===== config.mk =====
export PLATFORM = asap7
export DESIGN_NAME = sync_fifo_flags
export DESIGN_NICKNAME = d
export VERILOG_FILES = /design/src/rtl/sync_fifo_flags.sv
export SDC_FILE = /design/constraint.sdc
export NUM_CORES = 1
export LEC_CHECK = 0
export BUFFER_PORTS_ARGS = -buffer_cell BUFx2_ASAP7_75t_R
export CAP_MARGIN = 20
export CORE_AREA = 1 1 38.8 39
export CORNER = TC
export DETAILED_ROUTE_END_ITERATION = 6
export DIE_AREA = 0 0 39.8 40
export HOLD_SLACK_MARGIN = 15.0
export PLACE_DENSITY = 0.72
export SYNTH_ARGS = -nofsm -noshare
export SYNTH_HDL_FRONTEND = slang
export SYNTH_SLANG_ARGS = --single-unit

===== constraint.sdc =====
# times in ps, capacitances in fF
create_clock -name clk_i -period 1390 [get_ports clk_i]
set_input_delay 417 -clock clk_i [delete_from_list [all_inputs] [get_ports clk_i]]
set_output_delay 417 -clock clk_i [all_outputs]
set_load 1 [all_outputs]

===== src/rtl/sync_fifo_flags.sv =====
// Synchronous FIFO with fill-level count, almost-full/almost-empty flags,
// synchronous flush and registered overflow/underflow pulses. The read port
// is either first-word-fall-through (FWFT=1) or registered with one cycle of
// latency (FWFT=0).
module sync_fifo_flags #(
    parameter int DATA_WIDTH    = 32,
    parameter int FIFO_DEPTH    = 32,
    parameter int FWFT          = 1,
    parameter int AFULL_THRESH  = 28,
    parameter int AEMPTY_THRESH = 4
) (
    input  logic                          clk_i,
    input  logic                          rst_i,
    input  logic                          flush_i,
    input  logic                          write_i,
    input  logic [DATA_WIDTH-1:0]         wr_data_i,
    input  logic                          read_i,
    output logic [DATA_WIDTH-1:0]         rd_data_o,
    output logic                          full_o,
    output logic                          empty_o,
    output logic                          almost_full_o,
    output logic                          almost_empty_o,
    output logic [$clog2(FIFO_DEPTH):0]   count_o,
    output logic                          overflow_o,
    output logic                          underflow_o
);

    localparam int AW = $clog2(FIFO_DEPTH);

    // Reject configurations the pointer arithmetic and flag decode cannot honour.
    if ((FIFO_DEPTH < 2) || ((FIFO_DEPTH & (FIFO_DEPTH - 1)) != 0)) begin : g_bad_depth
        $error("sync_fifo_flags: FIFO_DEPTH must be a power of two and >= 2");
    end
    if ((AFULL_THRESH < 1) || (AFULL_THRESH > FIFO_DEPTH)) begin : g_bad_afull
        $error("sync_fifo_flags: AFULL_THRESH must lie in 1..FIFO_DEPTH");
    end
    if ((AEMPTY_THRESH < 0) || (AEMPTY_THRESH > FIFO_DEPTH - 1)) begin : g_bad_aempty
        $error("sync_fifo_flags: AEMPTY_THRESH must lie in 0..FIFO_DEPTH-1");
    end

    localparam logic [AW:0] AFULL_LVL  = AFULL_THRESH[AW:0];
    localparam logic [AW:0] AEMPTY_LVL = AEMPTY_THRESH[AW:0];
    localparam logic [AW:0] PTR_ONE    = 1;

    logic [DATA_WIDTH-1:0] mem [FIFO_DEPTH];
    logic [AW:0]           wr_ptr;
    logic [AW:0]           rd_ptr;
    logic [AW-1:0]         wr_addr;
    logic [AW-1:0]         rd_addr;
    logic                  wr_acc;
    logic                  rd_acc;

    assign wr_addr = wr_ptr[AW-1:0];
    assign rd_addr = rd_ptr[AW-1:0];

    // Status decodes only the registered pointers, so a same-cycle request
    // can never influence the flags it is qualified against.
    assign empty_o        = (wr_ptr == rd_ptr);
    assign full_o         = (wr_ptr[AW] != rd_ptr[AW]) && (wr_addr == rd_addr);
    assign count_o        = wr_ptr - rd_ptr;
    assign almost_full_o  = (count_o >= AFULL_LVL);
    assign almost_empty_o = (count_o <= AEMPTY_LVL);

    assign wr_acc = write_i && !full_o;
    assign rd_acc = read_i && !empty_o;

    // Pointer update: flush wins over any request in the same cycle.
    always_ff @(posedge clk_i or posedge rst_i) begin
        // NOTE: state flops use non-blocking assignments so every flop samples
        // pre-edge values regardless of statement order.
        if (rst_i) begin
            wr_ptr <= '0;
            rd_ptr <= '0;
        end else if (flush_i) begin
            wr_ptr <= '0;
            rd_ptr <= '0;
        end else begin
            if (wr_acc) wr_ptr <= wr_ptr + PTR_ONE;
            if (rd_acc) rd_ptr <= rd_ptr + PTR_ONE;
        end
    end

    // Storage write for accepted words.
    always_ff @(posedge clk_i) begin
        // NOTE: the array has no reset; clearing it would turn RAM into flops,
        // and stale words are unreachable once the pointers are reset.
        if (wr_acc && !flush_i) mem[wr_addr] <= wr_data_i;
    end

    // Error pulses: one cycle per offending request, suppressed by flush.
    always_ff @(posedge clk_i or posedge rst_i) begin
        if (rst_i) begin
            overflow_o  <= 1'b0;
            underflow_o <= 1'b0;
        end else if (flush_i) begin
            overflow_o  <= 1'b0;
            underflow_o <= 1'b0;
        end else begin
            overflow_o  <= write_i && full_o;
            underflow_o <= read_i && empty_o;
        end
    end

    if (FWFT != 0) begin : g_fwft
        // Head word is presented directly; meaningless while empty.
        assign rd_data_o = mem[rd_addr];
    end else begin : g_std
        // Registered read: capture the head word on each accepted read and
        // hold it otherwise, including across a flush.
        always_ff @(posedge clk_i or posedge rst_i) begin
            if (rst_i)                    rd_data_o <= '0;
            else if (rd_acc && !flush_i)  rd_data_o <= mem[rd_addr];
        end
    end

endmodule


# --- Word-level counts from Yosys, hierarchy flattened ---
# Memories as Yosys holds them, arrays and structs flattened.
# Index checks and enable logic that the tools add are counted.
# Widths: inputs -> output; s select.
totals:
  reg_bits: 14
  mem_bits_rw: 1024
  in_bits: 37
  output_inout_bits: 44
  elab_cells: 32
  n_memories: 1
memory_table:
  columns: ["name", "words", "word_bits", "read_ports", "rd_clocked_by_memory_dff", "write_ports", "line", "text"]
  rows:
  - ["mem", 32, 32, 1, 0, 1, "45", "logic [DATA_WIDTH-1:0] mem [FIFO_DEPTH];"]
op_classes:
  n_addsub: 3
  n_lt_le_gt_ge: 2
  eq_ne: 3
  mux: 8
  reduce_logical: 11
op_table:
  columns: ["cell", "n"]
  rows:
  - ["$mux 6", 4]
  - ["$add 6x1->6 const B", 2]
  - ["$eq 6x6->1", 1]
  - ["$ge 6x5->1 const B", 1]
  - ["$le 6x3->1 const B", 1]
  - ["$logic_and 1x1->1", 6]
  - ["$sub 6x6->6", 1]
  - ["$eq 5x5->1", 1]
  - ["$mux 1", 4]
  - ["$reduce_bool 2->1", 2]
  - ["$logic_not 1->1", 3]
  - ["$ne 1x1->1", 1]

# --- Depth between registers and ports, before layout ---
# Gate-level depths: netlist of the first run.
depth:
  word_depth: 7
  depth_mapped: 11

# --- Worst setup path before layout of the first run ---
# Ideal clock, no wire load.
synth_path:
  path_kind: "reg-to-output"
  from: "reg rd_ptr[0]"
  to: "out almost_empty_o"
  arrival_time_ps: 336.7
  setup_slack_ps: 636.3
  stages_incl_launch_ff: 12
  path_buffers: 3
  cell_sequence: "DFFASRHQNx1 > BUFx3 > INVx2 > BUFx2 > BUFx2 > AND2x2 > FAx1 > MAJx2 > MAJx2 > XOR2x2 > AO21x1 > AOI211x1"
synth_between:
  elab_chain_len: 2
synth_lines:
  columns: ["item", "line", "text"]
  rows:
  - ["start: declaration", "47", "logic [AW:0] rd_ptr;"]
  - ["start signal: assignment", "79", "if (rd_acc) rd_ptr <= rd_ptr + PTR_ONE;"]
  - ["$sub 6x6->6", "60", "assign count_o = wr_ptr - rd_ptr;"]
  - ["net count_o[4]", "23", "output logic [$clog2(FIFO_DEPTH):0] count_o,"]
  - ["$le 6x3->1", "62", "assign almost_empty_o = (count_o <= AEMPTY_LVL);"]
  - ["end: declaration", "22", "output logic almost_empty_o,"]
# The timed path passes the listed nets, and every way through them passes these cells.

# --- Final worst setup path of the first run ---
layout_path:
  from: "reg rd_ptr[0]"
  to: "out rd_data_o[1]"
layout_between:
  elab_chain_len: 1
layout_lines:
  columns: ["item", "line", "text"]
  rows:
  - ["$mem_v2 32x32", null, null]
  - ["end: declaration", "18", "output logic [DATA_WIDTH-1:0] rd_data_o,"]
# No other way between the ends.

==> impl_metrics.ini, run 1 <==
[routing]
wl_mm = 16.7
wire_per_inst_um = 3.06
drt_pass1_iterations = 5
ant_nets = 0
drcViolationCount = 0
vias_per_cell = 8.67
detailed_route_via_count = 47400
dr.first_iter.drc_count = 1209

[outcome]
violations = slew limit
status = finished, violations left

[yosys]
synth_largest_type_area_fraction_pct = 42.1
synth_seq_cells = 1038
netlist_instances = 5405
ys_top_cells_by_area = DFFHQNx1 42%, AO21x1 10%, NAND2x1 7.6%
netlist.top_cell.by_area = DFFHQNx1
yosys_warnings = 1
netlist-cell-type-count = 38
synth_seq_area_share_pct = 42.9
mappedNetlistArea_um2 = 709
synth.avg_cell_area_um2 = 0.131

[sta]
rsz0062_at_grt = no
finalWorstPathRequiredPeriod_ps = 1243
final_max_slew_viol_count = 26
fin_setup_tns_ps = 0
post-route-period-util_pct = 89.4
final.setup_skew_ps = 17.1
setup-violations-final = 0
worst-slew-pin-transition_ps = 342
timing.final.hold_violations = 0
timing.fmax_ghz = 0.805
fin_worst_hold_slack_ps = 52.5
relative_max_transition_margin_pct = -6.79

[layout]
layout_commonest_cell = DFFHQNx1
n_antenna_cell = 0
post_route_cells_drive_above_1_share_pct = 24.8
finalCoreUtilization_pct = 49.6
design.final.nets = 5111
fin_area_um2 = 707
layout_common_cells = 1024 x DFFHQNx1, 811 x AO21x1, 615 x NAND2x1, 580 x NOR2x1, 385 x OA211x2
nFillCells = 6944
synthToLayoutAreaGrowth_pct = -0.241

[die]
core-area_um2 = 1430
die_h_um = 40
num_rows = 140
boundaryPins = 81
dieArea_um2 = 1590
floorplan.die.width_um = 39.8
initial_core_util_pct = 49.7

[global_route]
grt_pass1_vias = 40200
global_route_wire_length_before_repair_mm = 24.1
grt_start_max_net_pins = 189
globalRouteOverflowTotal = 0
track_usage_pct = 12.1

[placement]
place_hpwl_mm = 8.61
port_buffers = 80
place.gp.congestion = 0.555
placedInstanceArea_um2 = 685

[critical_path]
worstPathRequired_ps = 973
worstPathMaxFanout = 188
category_of_the_worst_setup_path_launch_point = flop
regToRegSetupSlack_ps = 513
timing.critical_path.max_delay_family = buffers and inverters
setup.worst_path.start = rd_ptr[0]
worstPathCellList = BUFx10 > INVx8 > BUFx10 > OA211x2 > AOI211x1 > OR4x1 > AND3x1 > AO21x1 > BUFx2
worst-endpoint-arrival_ps = 826
largest_incremental_delay_on_the_critical_path_ps = 138
cpMostUsedCell = BUFx10
critPathBufInv = 4
critical_path.slowest_cell = INVx8
endpoint_kind = output pin
regToRegStartpoint = rd_ptr[1]
setup_crit_path_kind = reg -> out

[clocking]
cts-htree-levels = 2
ctsLongestPathBuffers = 3
post_cts_hold_buffer_count = 0
cts_repair_resized_insts = 0
cts.reportedPaths.clkPinSlew_ps = 20
cts_root_buf = BUFx8
cts_buffers = 53
clock_insertion_delay_at_the_later_pin_of_the_skew_report_ps = 114
clock_sink_count = 1038
tritoncts_clock_tree = done
cts_setup_buffers = 0

[min_path]
min-delay-start = mem[21][20]
hold_path.class = reg -> reg

[run]
maxCapViolCount = 0

[power]
vdd.ir_drop.worst_mv = 2.09
power_leakage_nw = 697
power.density_cell_area_nw_per_um2 = 2720
## cell families (layout without fill, tap and decap cells)
logic type	after synthesis	count (layout)	synth area share (%)
fa+ha+maj	4	4	0.0843
flops	1038	1038	42.9
compound gates	1712	1712	25.3
other cells	1	14	0.00617
simple gates	1814	1814	22.9
xor+xnor	13	13	0.300
buf+inv	823	520	8.55
## synth_stat cells, drive strengths merged
master        n
DFFHQN     1024
AO21        835
NAND2       615
NOR2        580
BUF         547
OA211       385
INV         276
OA21        256
AND2        206
OR2         130
OR4         130
AOI211      129
OAI21       101
AND3         94
AND4         43
DFFASRHQN    14
XNOR2        10
OR5           6
OR3           5
NAND3         4
MAJ           3
XOR2          3
AO32          2
AOI21         2
AND5          1
AO221         1
FA            1
OA222         1
TIEHI         1
## flip-flops by register name (all words and copies together), names as in the netlist
| name | count |
|---|---|
| overflow_o | 1 |
| underflow_o | 1 |
| wr_ptr | 6 |
| rd_ptr | 6 |
| mem | 1024 |
## routing by layer
layer	global-route usage, %	vias to the layer above	routed length, um
M6	0	0	1
M4	2.62	154	2190
M2	31.4	26600	6450
M5	1.30	8	209
M7	0	-	0
M3	24.0	3188	7850
M1	-	17500	-
## path summary, 6_finish.rpt
path | to | cells past startpoint
worst min-delay path | mem[21][20] | 1
worst min register to register | mem[21][20] | 1
worst max-delay path | rd_data_o[1] | 9
min in group asynchronous | overflow_o | 2
worst max register to register | mem[6][1] | 10
max in group asynchronous | rd_ptr[1] | 2
## power breakdown
group | internal, mW | switching (mW)
sequential | 0.962 | 0.0350
combinational | 0.146 | 0.149
clock | 0.318 | 0.310
total | 1.43 | 0.493
## final cells by class
cell class,count,area [um^2],area share [%]
clock buffer,84,21.1,2.98
clock inverter,13,1.05,0.148
inverter,276,12.3,1.74
multi-input combinational,3543,344,48.7
sequential,1038,304,43.0
tap,351,10.2,1.45
tie,14,0.612,0.0866
timing repair buffer,147,13.7,1.93
## worst reg2reg max path, stage delays in order (launching register included)
cell and delay [ps]:
DFFASRHQNx1 59, BUFx6f 38, BUFx10 76, XNOR2x2 93, NAND2x1 16, OR4x2 88, BUFx3 128, AND4x1 172
BUFx3 117, NAND2x1 53, OAI21x1 13
## through the flow
| step | cells | setup slack (ps) | power (mW) |
|---|---|---|---|
| 6_report | 5466 | 147 | 1.92 |
| 3_5_place_dp | 5368 | 344 | 1.32 |
| 4_1_cts | 5465 | 220 | 1.92 |
| 5_1_grt | 5466 | 164 | 1.96 |
| 2_1_floorplan | 5418 | 636 | 1.28 |
| 3_3_place_gp | 5368 | 347 | 1.32 |
Note: power is estimated with default switching activity, not from simulation.
==> run 2: changes to the inputs <==
--- a/config.mk
+++ b/config.mk
@@ -12,7 +12,9 @@
 export DETAILED_ROUTE_END_ITERATION = 6
 export DIE_AREA = 0 0 39.8 40
 export HOLD_SLACK_MARGIN = 15.0
-export PLACE_DENSITY = 0.72
+export PLACE_DENSITY = 0.71
+export SETUP_SLACK_MARGIN = 5.0
+export SLEW_MARGIN = 20
 export SYNTH_ARGS = -nofsm -noshare
 export SYNTH_HDL_FRONTEND = slang
 export SYNTH_SLANG_ARGS = --single-unit
==> impl_metrics.ini, run 2 (synthesized netlist as in run 1, its figures left out) <==
[sta]
fin_setup_tns_ps = 0
final_max_slew_viol_count = 50
timing.final.hold_violations = 0
relative_max_transition_margin_pct = -16.6
rsz0062_at_grt = no
fin_worst_hold_slack_ps = 52.2
timing.fmax_ghz = 0.865
worst-slew-pin-transition_ps = 373
final.setup_skew_ps = 13.3
setup-violations-final = 0
finalWorstPathRequiredPeriod_ps = 1156
post-route-period-util_pct = 83.1

[critical_path]
worst-endpoint-arrival_ps = 739
rr_worst_depth = 8
timing.critical_path.max_delay_family = buffers and inverters
worstPathRequired_ps = 973
regToRegSetupSlack_ps = 536
critical_path.slowest_cell = DFFASRHQNx1
worstPathCellList = INVx8 > BUFx24 > BUFx6f > OA211x2 > AOI211x1 > OR4x1 > AND2x2 > AO21x1 > BUFx2
regToRegEndpoint = mem[4][3]
largest_incremental_delay_on_the_critical_path_ps = 117
worst-path-stages = 9
critPathBufInv = 4
endpoint_kind = output pin
worstPathMaxFanout = 92
setup_crit_path_kind = reg -> out
category_of_the_worst_setup_path_launch_point = flop
regToRegStartpoint = rd_ptr[0]

[layout]
nFillCells = 6868
synthToLayoutAreaGrowth_pct = 0.0329
layout_commonest_cell = DFFHQNx1
finalCoreUtilization_pct = 49.7
post_route_cells_drive_above_1_share_pct = 24.8
n_antenna_cell = 0
reg.largest.list = mem (1024), rd_ptr (6), wr_ptr (6)
layout_common_cells = 1024 x DFFHQNx1, 811 x AO21x1, 615 x NAND2x1, 580 x NOR2x1, 385 x OA211x2
design.final.nets = 5116
fin_area_um2 = 709
flip_flop_count_of_the_largest_register_after_layout = 1024
regMostFlops = mem

[die]
die_h_um = 40
dieArea_um2 = 1590
core-area_um2 = 1430
boundaryPins = 81
num_rows = 140
initial_core_util_pct = 49.7
floorplan.die.width_um = 39.8

[routing]
wl_m2_mm = 6.60
drt_pass1_iterations = 5
detailed_route_via_count = 47200
detailroute.wirelength.m4_mm = 2.08
m3WireLength_mm = 7.80
wl_mm = 16.7
wire_per_inst_um = 3.06
drcViolationCount = 0
ant_nets = 0
vias_per_cell = 8.64
dr.first_iter.drc_count = 1179

[clocking]
ctsLongestPathBuffers = 3
cts-htree-levels = 2
cts.reportedPaths.clkPinSlew_ps = 18
clock_insertion_delay_at_the_later_pin_of_the_skew_report_ps = 110
cts_repair_resized_insts = 0
cts_root_buf = BUFx8
cts_setup_buffers = 0
tritoncts_clock_tree = done
cts_buffers = 52
post_cts_hold_buffer_count = 0
clock_sink_count = 1038

[placement]
placedInstanceArea_um2 = 686
port_buffers = 80
place_hpwl_mm = 8.81
place.gp.congestion = 0.562

[power]
vdd.ir_drop.worst_mv = 1.79
power_leakage_nw = 703
pwr-share-seq_pct = 52.3
power.density_cell_area_nw_per_um2 = 2690
power.total_mw = 1.91
power.switching_mw = 0.487
internal_power_mw = 1.42
swShare_pct = 25.6
power_frac_comb_pct = 15.4
clock_power_share_pct = 32.2

[min_path]
min-delay-start = mem[21][6]
holdPathEnd = mem[21][6]
whs_path_depth = 1
hold_path.class = reg -> reg

[global_route]
global_route_wire_length_before_repair_mm = 24.2
track_usage_pct = 12.2
grt_start_max_net_pins = 153
grt_pass1_vias = 39700
globalRouteOverflowTotal = 0

[run]
maxCapViolCount = 0

[outcome]
violations = slew limit
status = finished, violations left
-- run 2: changes by cell type in the layout (fill, tap and decap cells not counted), sizes merged --
cell	before	now
INV	289	283
CKINVDC	0	1
BUF	231	237
-- run 2: how the worst max path moves through the flow --
| stage | startpoint | to | slack [ps] |
|---|---|---|---|
| final | rd_ptr[0] | rd_data_o[1] | 234 |
| after global routing | rd_ptr[0] | rd_data_o[1] | 245 |
| after CTS | rd_ptr[0] | rd_data_o[8] | 282 |
| after detailed placement | rd_ptr[0] | rd_data_o[8] | 408 |
| after global placement | rd_ptr[0] | rd_data_o[10] | 410 |
| after floorplan | rd_ptr[0] | almost_empty_o | 636 |
-- run 2: power groups by stage --
stage | logic [mW] | registers, mW | clock network, mW
global route | 0.307 | 0.999 | 0.640
CTS | 0.292 | 0.999 | 0.616
global placement | 0.289 | 1.03 | 0
floorplan | 0.257 | 1.02 | 0
finish | 0.294 | 0.997 | 0.614
detailed placement | 0.291 | 1.03 | 0
-- run 2: per-layer routing --
metal  track usage [%]  part of all wire, %  up-vias
M1                   -                    -    17500
M2                31.9                   39    26500
M6                   0               0.0060        0
M4                2.49                   12      185
M5                1.51                  1.5        2
M3                23.8                   47     3104
M7                   0                    0        -
-- run 2: worst register-to-register path, stage delays in order (launching register included) --
cell and delay, ps:
DFFASRHQNx1 120, BUFx6f 80, XNOR2x1 83, NAND2x1 18, OR4x2 108, BUFx3 119
NAND3x2 117, BUFx3 112, OA21x2 75
-- run 2: cell type report --
cell class,instances,area (um^2),area share (%)
tie cells,14,0.612,0.0864
multi-input cells,3543,344,48.6
clock inverters,8,0.860,0.121
clock buffers,84,20.7,2.93
flip-flops and latches,1038,304,42.9
repair buffers,153,16.1,2.27
inverters,276,12.3,1.74
well taps,351,10.2,1.44
-- run 2: through the flow --
step / std cells / setup WS [ps]
floorplan: 5418 / 636
global placement: 5365 / 410
detailed placement: 5369 / 408
CTS: 5461 / 282
global route: 5467 / 245
finish: 5467 / 234
==> run 3: changes to the inputs <==
--- a/config.mk
+++ b/config.mk
@@ -12,7 +12,7 @@
 export DETAILED_ROUTE_END_ITERATION = 6
 export DIE_AREA = 0 0 39.8 40
 export HOLD_SLACK_MARGIN = 15.0
-export PLACE_DENSITY = 0.71
+export PLACE_DENSITY = 0.73
 export SETUP_SLACK_MARGIN = 5.0
 export SLEW_MARGIN = 20
 export SYNTH_ARGS = -nofsm -noshare
==> constraint.sdc (replaced) <==
# times in ps, capacitances in fF
create_clock -name clk_i -period 1020 [get_ports clk_i]
set_input_delay 306 -clock clk_i [delete_from_list [all_inputs] [get_ports clk_i]]
set_output_delay 306 -clock clk_i [all_outputs]
set_load 1 [all_outputs]
==> impl_metrics.ini, run 3 (synthesized netlist as in run 1, its figures left out) <==
[layout]
regMostFlops = mem
design.final.nets = 5134
n_antenna_cell = 0
nFillCells = 6901
flip_flop_count_of_the_largest_register_after_layout = 1024
layout_common_cells = 1024 x DFFHQNx1, 811 x AO21x1, 615 x NAND2x1, 580 x NOR2x1, 385 x OA211x2
finalCoreUtilization_pct = 49.9
multiInputGateArea_um2 = 344
seq_area_um2 = 304
synthToLayoutAreaGrowth_pct = 0.352
post_route_cells_drive_above_1_share_pct = 25.1
reg.largest.list = mem (1024), rd_ptr (6), wr_ptr (6)
layout_commonest_cell = DFFHQNx1

[outcome]
status = completed

[global_route]
globalRouteOverflowTotal = 0
grt_pass1_vias = 40300
grt_start_max_net_pins = 151
global_route_wire_length_before_repair_mm = 23.8
track_usage_pct = 11.9

[clocking]
cts-htree-levels = 2
cts_root_buf = BUFx8
cts_buffers = 52
clock_sink_count = 1038
tritoncts_clock_tree = done
cts.reportedPaths.clkPinSlew_ps = 22
cts_repair_resized_insts = 0
cts_setup_buffers = 0
ctsLongestPathBuffers = 3
clock_insertion_delay_at_the_later_pin_of_the_skew_report_ps = 109
post_cts_hold_buffer_count = 0

[critical_path]
worst-endpoint-arrival_ps = 637
regToRegStartpoint = rd_ptr[0]
worstPathMaxFanout = 45
category_of_the_worst_setup_path_launch_point = flop
worstPathRequired_ps = 714
endpoint_kind = output pin
setup_crit_path_kind = reg -> out
setup.worst_path.start = rd_ptr[2]

[power]
vdd.ir_drop.worst_mv = 2.62
power.density_cell_area_nw_per_um2 = 3680
power_leakage_nw = 708

[routing]
detailed_route_via_count = 46900
vias_per_cell = 8.54
dr.first_iter.drc_count = 1144
wire_per_inst_um = 2.96
drcViolationCount = 0
drt_pass1_iterations = 4
wl_mm = 16.3
ant_nets = 0

[placement]
port_buffers = 80
place.gp.congestion = 0.558
place_hpwl_mm = 8.86

[die]
core-area_um2 = 1430
initial_core_util_pct = 49.7
die_h_um = 40
dieArea_um2 = 1590
floorplan.die.width_um = 39.8
boundaryPins = 81
num_rows = 140

[sta]
final.setup_skew_ps = 11.6
setup-violations-final = 0
relative_max_transition_margin_pct = 8.43
final_max_slew_viol_count = 0
finalWorstPathRequiredPeriod_ps = 943
timing.fmax_ghz = 1.06
fin_setup_tns_ps = 0
worst-slew-pin-transition_ps = 293
timing.final.hold_violations = 0
rsz0062_at_grt = no
post-route-period-util_pct = 92.5

[min_path]
min-delay-start = mem[6][1]
hold_path.class = reg -> reg

[run]
maxCapViolCount = 0
run 3: final cells by class:
cell class | count | area share (%)
multi-input combinational | 3543 | 48.4
clock buffer | 77 | 2.87
clock inverter | 17 | 0.221
timing repair buffer | 171 | 2.53
sequential | 1038 | 42.7
tie | 14 | 0.0861
inverter | 276 | 1.73
tap | 351 | 1.44
run 3: stage by stage:
step | setup slack (ps) | area [um^2] | hold WS [ps] | std cells | total power [mW]
6_report | 76.6 | 711 | 52.5 | 5487 | 2.62
5_1_grt | 54.3 | 711 | 53.2 | 5487 | 2.67
3_3_place_gp | 212 | 688 | 52.2 | 5389 | 1.80
3_5_place_dp | 210 | 688 | 52.8 | 5389 | 1.80
2_1_floorplan | 377 | 709 | 50.9 | 5418 | 1.75
4_1_cts | 85.0 | 710 | 52.8 | 5483 | 2.61
run 3: worst paths after layout:
check / end / slack (ps) / cells after the start
max in group asynchronous: rd_ptr[0] / 757 / 2
max reg2reg: mem[29][6] / 296 / 9
min in group asynchronous: underflow_o / 226 / 2
max: rd_data_o[12] / 77 / 8
min reg2reg: mem[6][1] / 52 / 1
min: mem[6][1] / 52 / 1
run 3: worst max-delay path, cell delays in order (launching register included):
cell,delay (ps)
DFFASRHQNx1,100
INVx4,51
AND2x2,94
BUFx3,78
OA211x2,62
OR4x1,37
AND3x1,21
AO21x1,28
BUFx2,24
run 3: per-layer routing:
layer / up-vias / wire (um) / global-route usage (%) / part of all wire [%]
M1: 17500 / - / - / -
M2: 26100 / 6190 / 30.3 / 38
M3: 3073 / 7610 / 23.5 / 47
M4: 184 / 2200 / 2.68 / 14
M5: 10 / 253 / 1.48 / 1.6
M6: 0 / 9 / 0 / 0.055
M7: - / 0 / 0 / 0
run 3: power breakdown:
| part | internal (mW) | leakage, nW | switching, mW |
|---|---|---|---|
| clock network | 0.426 | 33.2 | 0.424 |
| logic | 0.203 | 452 | 0.204 |
| registers | 1.31 | 222 | 0.0480 |
